`config.mk`:
```
export PLATFORM = asap7
export DESIGN_NAME = regfile_scoreboard
export DESIGN_NICKNAME = d
export VERILOG_FILES = /design/src/rtl/regfile_scoreboard.sv
export SDC_FILE = /design/constraint.sdc
export NUM_CORES = 2
export LEC_CHECK = 0
export ABC_AREA = 0
export BUFFER_PORTS_ARGS = -buffer_cell BUFx3_ASAP7_75t_R
export CORE_MARGIN = 1
export CORE_UTILIZATION = 50
export CORNER = BC
export CTS_CLUSTER_DIAMETER = 20
export DETAILED_ROUTE_END_ITERATION = 10
export PLACE_DENSITY = 0.68
export SLEW_MARGIN = 10
export SYNTH_ARGS = -nofsm -noshare
export SYNTH_HDL_FRONTEND = slang
export SYNTH_SLANG_ARGS = --single-unit
```
`constraint.sdc`:
```
# times in ps, capacitances in fF
create_clock -name clk -period 4410 [get_ports clk]
set_input_delay 882 -clock clk [delete_from_list [all_inputs] [get_ports clk]]
set_output_delay 882 -clock clk [all_outputs]
set_load 2 [all_outputs]
```
`src/rtl/regfile_scoreboard.sv`:
```
// Multi-port register file with write-through bypass, hardwired r0 and a
// per-register pending-write scoreboard feeding the hazard logic.
module regfile_scoreboard #(
  parameter int ADDR_WIDTH = 5,
  parameter int DATA_WIDTH = 32,
  parameter int NUM_READ   = 2,
  parameter int NUM_WRITE  = 2
) (
  input  logic                             clk,
  input  logic                             rst,
  input  logic [NUM_READ*ADDR_WIDTH-1:0]   source_regs,
  output logic [NUM_READ*DATA_WIDTH-1:0]   read_data,
  output logic [NUM_READ-1:0]              read_ready,
  input  logic [NUM_WRITE-1:0]             reg_write_en,
  input  logic [NUM_WRITE*ADDR_WIDTH-1:0]  destination_regs,
  input  logic [NUM_WRITE*DATA_WIDTH-1:0]  write_data,
  input  logic                             issue_en,
  input  logic [ADDR_WIDTH-1:0]            issue_reg,
  output logic                             issue_stall,
  output logic [ADDR_WIDTH:0]              busy_count
);

  localparam int NREG = 2 ** ADDR_WIDTH;

  logic [DATA_WIDTH-1:0] regs_q [NREG];
  logic [NREG-1:0]       busy_q, busy_d;
  logic [NREG-1:0]       wr_hit;
  logic [ADDR_WIDTH:0]   busy_count_q, busy_count_d;
  logic                  issue_ok;

  // Registers targeted by any enabled write port this cycle (r0 excluded).
  always_comb begin
    wr_hit = '0;
    for (int w = 0; w < NUM_WRITE; w++) begin
      if (reg_write_en[w] && destination_regs[w*ADDR_WIDTH +: ADDR_WIDTH] != '0)
        wr_hit[destination_regs[w*ADDR_WIDTH +: ADDR_WIDTH]] = 1'b1;
    end
  end

  assign issue_stall = issue_en && (issue_reg != '0) && busy_q[issue_reg] && !wr_hit[issue_reg];
  assign issue_ok    = issue_en && !issue_stall && (issue_reg != '0);

  // Writes release first, then a same-cycle issue re-reserves for the new producer.
  always_comb begin
    busy_d = busy_q & ~wr_hit;
    if (issue_ok)
      busy_d[issue_reg] = 1'b1;
    busy_d[0] = 1'b0;
  end

  always_comb begin
    busy_count_d = '0;
    for (int r = 0; r < NREG; r++)
      busy_count_d = busy_count_d + {{ADDR_WIDTH{1'b0}}, busy_d[r]};
  end

  // Ascending port order: the later non-blocking assignment wins on a collision.
  always_ff @(posedge clk or posedge rst) begin
    if (rst) begin
      for (int r = 0; r < NREG; r++)
        regs_q[r] <= '0;
      busy_q       <= '0;
      busy_count_q <= '0;
    end else begin
      for (int w = 0; w < NUM_WRITE; w++) begin
        if (reg_write_en[w] && destination_regs[w*ADDR_WIDTH +: ADDR_WIDTH] != '0)
          regs_q[destination_regs[w*ADDR_WIDTH +: ADDR_WIDTH]] <= write_data[w*DATA_WIDTH +: DATA_WIDTH];
      end
      busy_q       <= busy_d;
      busy_count_q <= busy_count_d;
    end
  end

  assign busy_count = busy_count_q;

  generate
    for (genvar gi = 0; gi < NUM_READ; gi++) begin : g_read
      logic [ADDR_WIDTH-1:0] src;
      logic [DATA_WIDTH-1:0] rd;
      logic                  rdy;

      assign src = source_regs[gi*ADDR_WIDTH +: ADDR_WIDTH];

      always_comb begin
        rd  = regs_q[src];
        rdy = !busy_q[src];
        for (int w = 0; w < NUM_WRITE; w++) begin
          if (reg_write_en[w] && destination_regs[w*ADDR_WIDTH +: ADDR_WIDTH] == src) begin
            rd  = write_data[w*DATA_WIDTH +: DATA_WIDTH];
            rdy = 1'b1;
          end
        end
        if (src == '0) begin
          rd  = '0;
          rdy = 1'b1;
        end
      end

      assign read_data[gi*DATA_WIDTH +: DATA_WIDTH] = rd;
      assign read_ready[gi] = rdy;
    end
  endgenerate

endmodule

```
==> impl_metrics.env <==
export IMPL_seq_area_um2=389.7
export IMPL_dieArea_um2=2575
export IMPL_tightest_slew_ps=336.3
export IMPL_ys_warn_count=1
export IMPL_syn_area_um2=1188
export IMPL_fin_skew_ps=12.49
export IMPL_clock_latency_ps=89
export IMPL_yosysSeqAreaShare=0.3280
export IMPL_m2Wirelength_um=11430
export IMPL_required_ps=3528
export IMPL_grt_max_degree=138
export IMPL_hold_path_class="register to register"
export IMPL_endpoint_kind="primary output"
export IMPL_crit_chain="BUFx12 > BUFx16f > INVx1 > BUFx3 > OA211x2 > OR3x1 > OA211x2 > OR3x1 > OA211x2 > OA21x2 > BUFx3"
export IMPL_wl_m4_um=10330
export IMPL_synth_largest_area_cell="DFFASRHQNx1"
export IMPL_wl_m3_um=21750
export IMPL_slowest_stage="INVx1"
export IMPL_rows=180
export IMPL_holdBufCountCts=0
export IMPL_ioPinCount=167
export IMPL_drtIter0Drc=5387
export IMPL_layout_drive_gt1_share=0.3030
export IMPL_synthArstFlopShare=1.000
export IMPL_violations="max-slew violations"
export IMPL_cts_resized=0
export IMPL_drc=0
export IMPL_die_w_um=50.75
export IMPL_nets=9878
export IMPL_die_h_um=50.75
export IMPL_critPathMostFrequentCell="OA211x2"
export IMPL_yosysTopAreaCellShare=0.3280
export IMPL_maxCapViolCount=0
export IMPL_crit_fanout=68
export IMPL_final_common_cell="OA211x2"
export IMPL_multi_input_area_um2=670.8
export IMPL_coreArea_um2=2367
export IMPL_grt_pass1_vias=88637
export IMPL_cpPeakStageDelay_ps=89
export IMPL_setup_viol=0
export IMPL_fillers=12145
export IMPL_grt_pass1_wl_um=63130
export IMPL_whs_ps=54.77
export IMPL_hold_viol_final=0
export IMPL_ys_ff_latch=1028
export IMPL_clk_pin_slew_ps=13
export IMPL_gr_total_overflow=0
export IMPL_h_tree_depth=2
export IMPL_syn_inst=9534
export IMPL_dr_pass1_iters=8
export IMPL_cts_tree="built"
export IMPL_grt_usage=0.2066
export IMPL_gp_congestion=0.6209
export IMPL_wl_per_cell_um=4.597
export IMPL_antenna_cells=0
export IMPL_maxSlewHeadroom=-0.05092
export IMPL_synth_distinct_cells=40
export IMPL_finalMaxSlewViolations=20
export IMPL_start_util=0.5019
export IMPL_syn_avg_cell_area_um2=0.1246
export IMPL_post_cts_setup_buffer_count=0
export IMPL_ant_nets=0
export IMPL_clockRootBuffer="BUFx16f"
export IMPL_start_kind="input pin"
export IMPL_p_per_area_nw_per_um2=1303
export IMPL_fin_crit_sh=0.5179
export IMPL_routed_via_density=10.59
export IMPL_dp_hpwl_um=25250
export IMPL_clock_sinks=1028
export IMPL_irDropWorstVdd_mv=1.301
export IMPL_power_leakage_nw=628.3
export IMPL_ys_dominant_reg_cell="DFFASRHQNx1"
export IMPL_portBuffers=165
export IMPL_clk_path_buf_depth=3
export IMPL_period_needed_ps=2284
export IMPL_final_cell_mix="1196 x OA211x2, 1170 x NAND2x1, 1105 x OA21x2, 1028 x DFFASRHQNx1, 1028 x TIEHIx1"
export IMPL_rsz0062_at_grt="no"
export IMPL_max_freq_mhz=437.9
export IMPL_arrival_ps=1402
export IMPL_fin_tns_setup_ps=0
export IMPL_route_vias_total=108613
export IMPL_routed_wl_um=47150
export IMPL_synth_area_top_cells="DFFASRHQNx1 33%, OA211x2 12%, AO221x1 9.6%"
export IMPL_syn2layout_area_growth_pct=3.063
export IMPL_status="finished, violations left"
export IMPL_top_layer="M7"
export IMPL_crit_type="input pin to primary output"
export IMPL_cts_inserted_buffers=58
-- report_power, final --
group / leakage [nW] / internal, mW / switching (mW)
Sequential: 124 / 0.463 / 0.0994
Clock: 31.7 / 0.204 / 0.143
Combinational: 473 / 0.383 / 0.303
Total: 628 / 1.05 / 0.545
-- synth_stat cells (2+ instances only) --
master,number
XOR2x2,10
BUFx4f,3
MAJx2,2
AND2x2,99
AND4x1,13
FAx1,24
BUFx2,1175
AO32x1,59
AND5x1,2
OA21x2,1105
OR4x1,6
OAI22x1,2
OR3x1,454
AND3x1,250
OA211x2,1196
INVx1,964
OR5x1,9
NOR2x1,779
AO22x1,31
AO221x1,780
AOI211x1,4
BUFx3,6
AO21x1,182
AOI21x1,23
OR2x2,17
DFFASRHQNx1,1028
AOI22x1,3
XNOR2x2,9
AO222x2,68
NAND2x1,1175
AO33x2,3
OAI21x1,45
-- worst max-delay path, delay by kind of cell --
kind            cells  cell delay (ps)
simple gates        2               45
buf+inv             5              210
compound gates      4              136
-- cells by family (layout without fill, tap and decap cells) --
kind of cell    Yosys count  after routing  share of synthesized area
other cells               2           1029                 0.00007363
buf+inv                2148           1393                     0.1083
compound gates         3503           3503                     0.3493
simple gates           2808           2808                     0.2074
fa+ha+maj                26             26                   0.004344
xor+xnor                 19             19                   0.002565
flops                  1028           1028                     0.3280
-- final timing paths --
check	end	depth (start not counted)	start	slack, ps
max in group asynchronous	regs_q[308]	6	rst	3261
min reg2reg	regs_q[917]	2	regs_q[917]	55
max reg2reg	busy_count[3]	27	busy_q[19]	3678
min in group asynchronous	regs_q[380]	2	rst	801
max	read_data[32]	11	source_regs[5]	2126
min	regs_q[917]	2	regs_q[917]	55
-- layout make-up --
| cell class | count | area share |
|---|---|---|
| tie | 1029 | 0.03675 |
| sequential | 1028 | 0.3182 |
| multi-input combinational | 6356 | 0.5478 |
| timing repair buffer | 323 | 0.02615 |
| clock inverter | 23 | 0.001679 |
| tap | 451 | 0.01074 |
| inverter | 964 | 0.03461 |
| clock buffer | 83 | 0.02409 |
-- through the flow --
stage                     instance area [µm²]  setup WS [ps]  power (mW)  std cells    util
final                                    1225           2126       1.596      10257  0.5173
after global routing                     1225           2154       1.628      10257  0.5173
after CTS                                1223           2220       1.579      10251  0.5165
after detailed placement                 1191           2219       1.239      10145  0.5032
after global placement                   1191           2224       1.232      10145  0.5032
after floorplan                          1233           1538       1.200      10561       -
-- registers in the layout, indices dropped and copies added, names as in the netlist --
| name | cells |
|---|---|
| busy_count | 5 |
| busy_q | 31 |
| regs_q | 992 |
-- per-layer routing --
metal / vias up / global-route usage
M1: 33285 / -
M2: 58052 / 0.4203
M3: 14982 / 0.4091
M4: 2142 / 0.1008
M5: 129 / 0.08681
M6: 23 / 0.003825
M7: - / 0.0007661
Note: power is estimated with default switching activity, not from simulation.
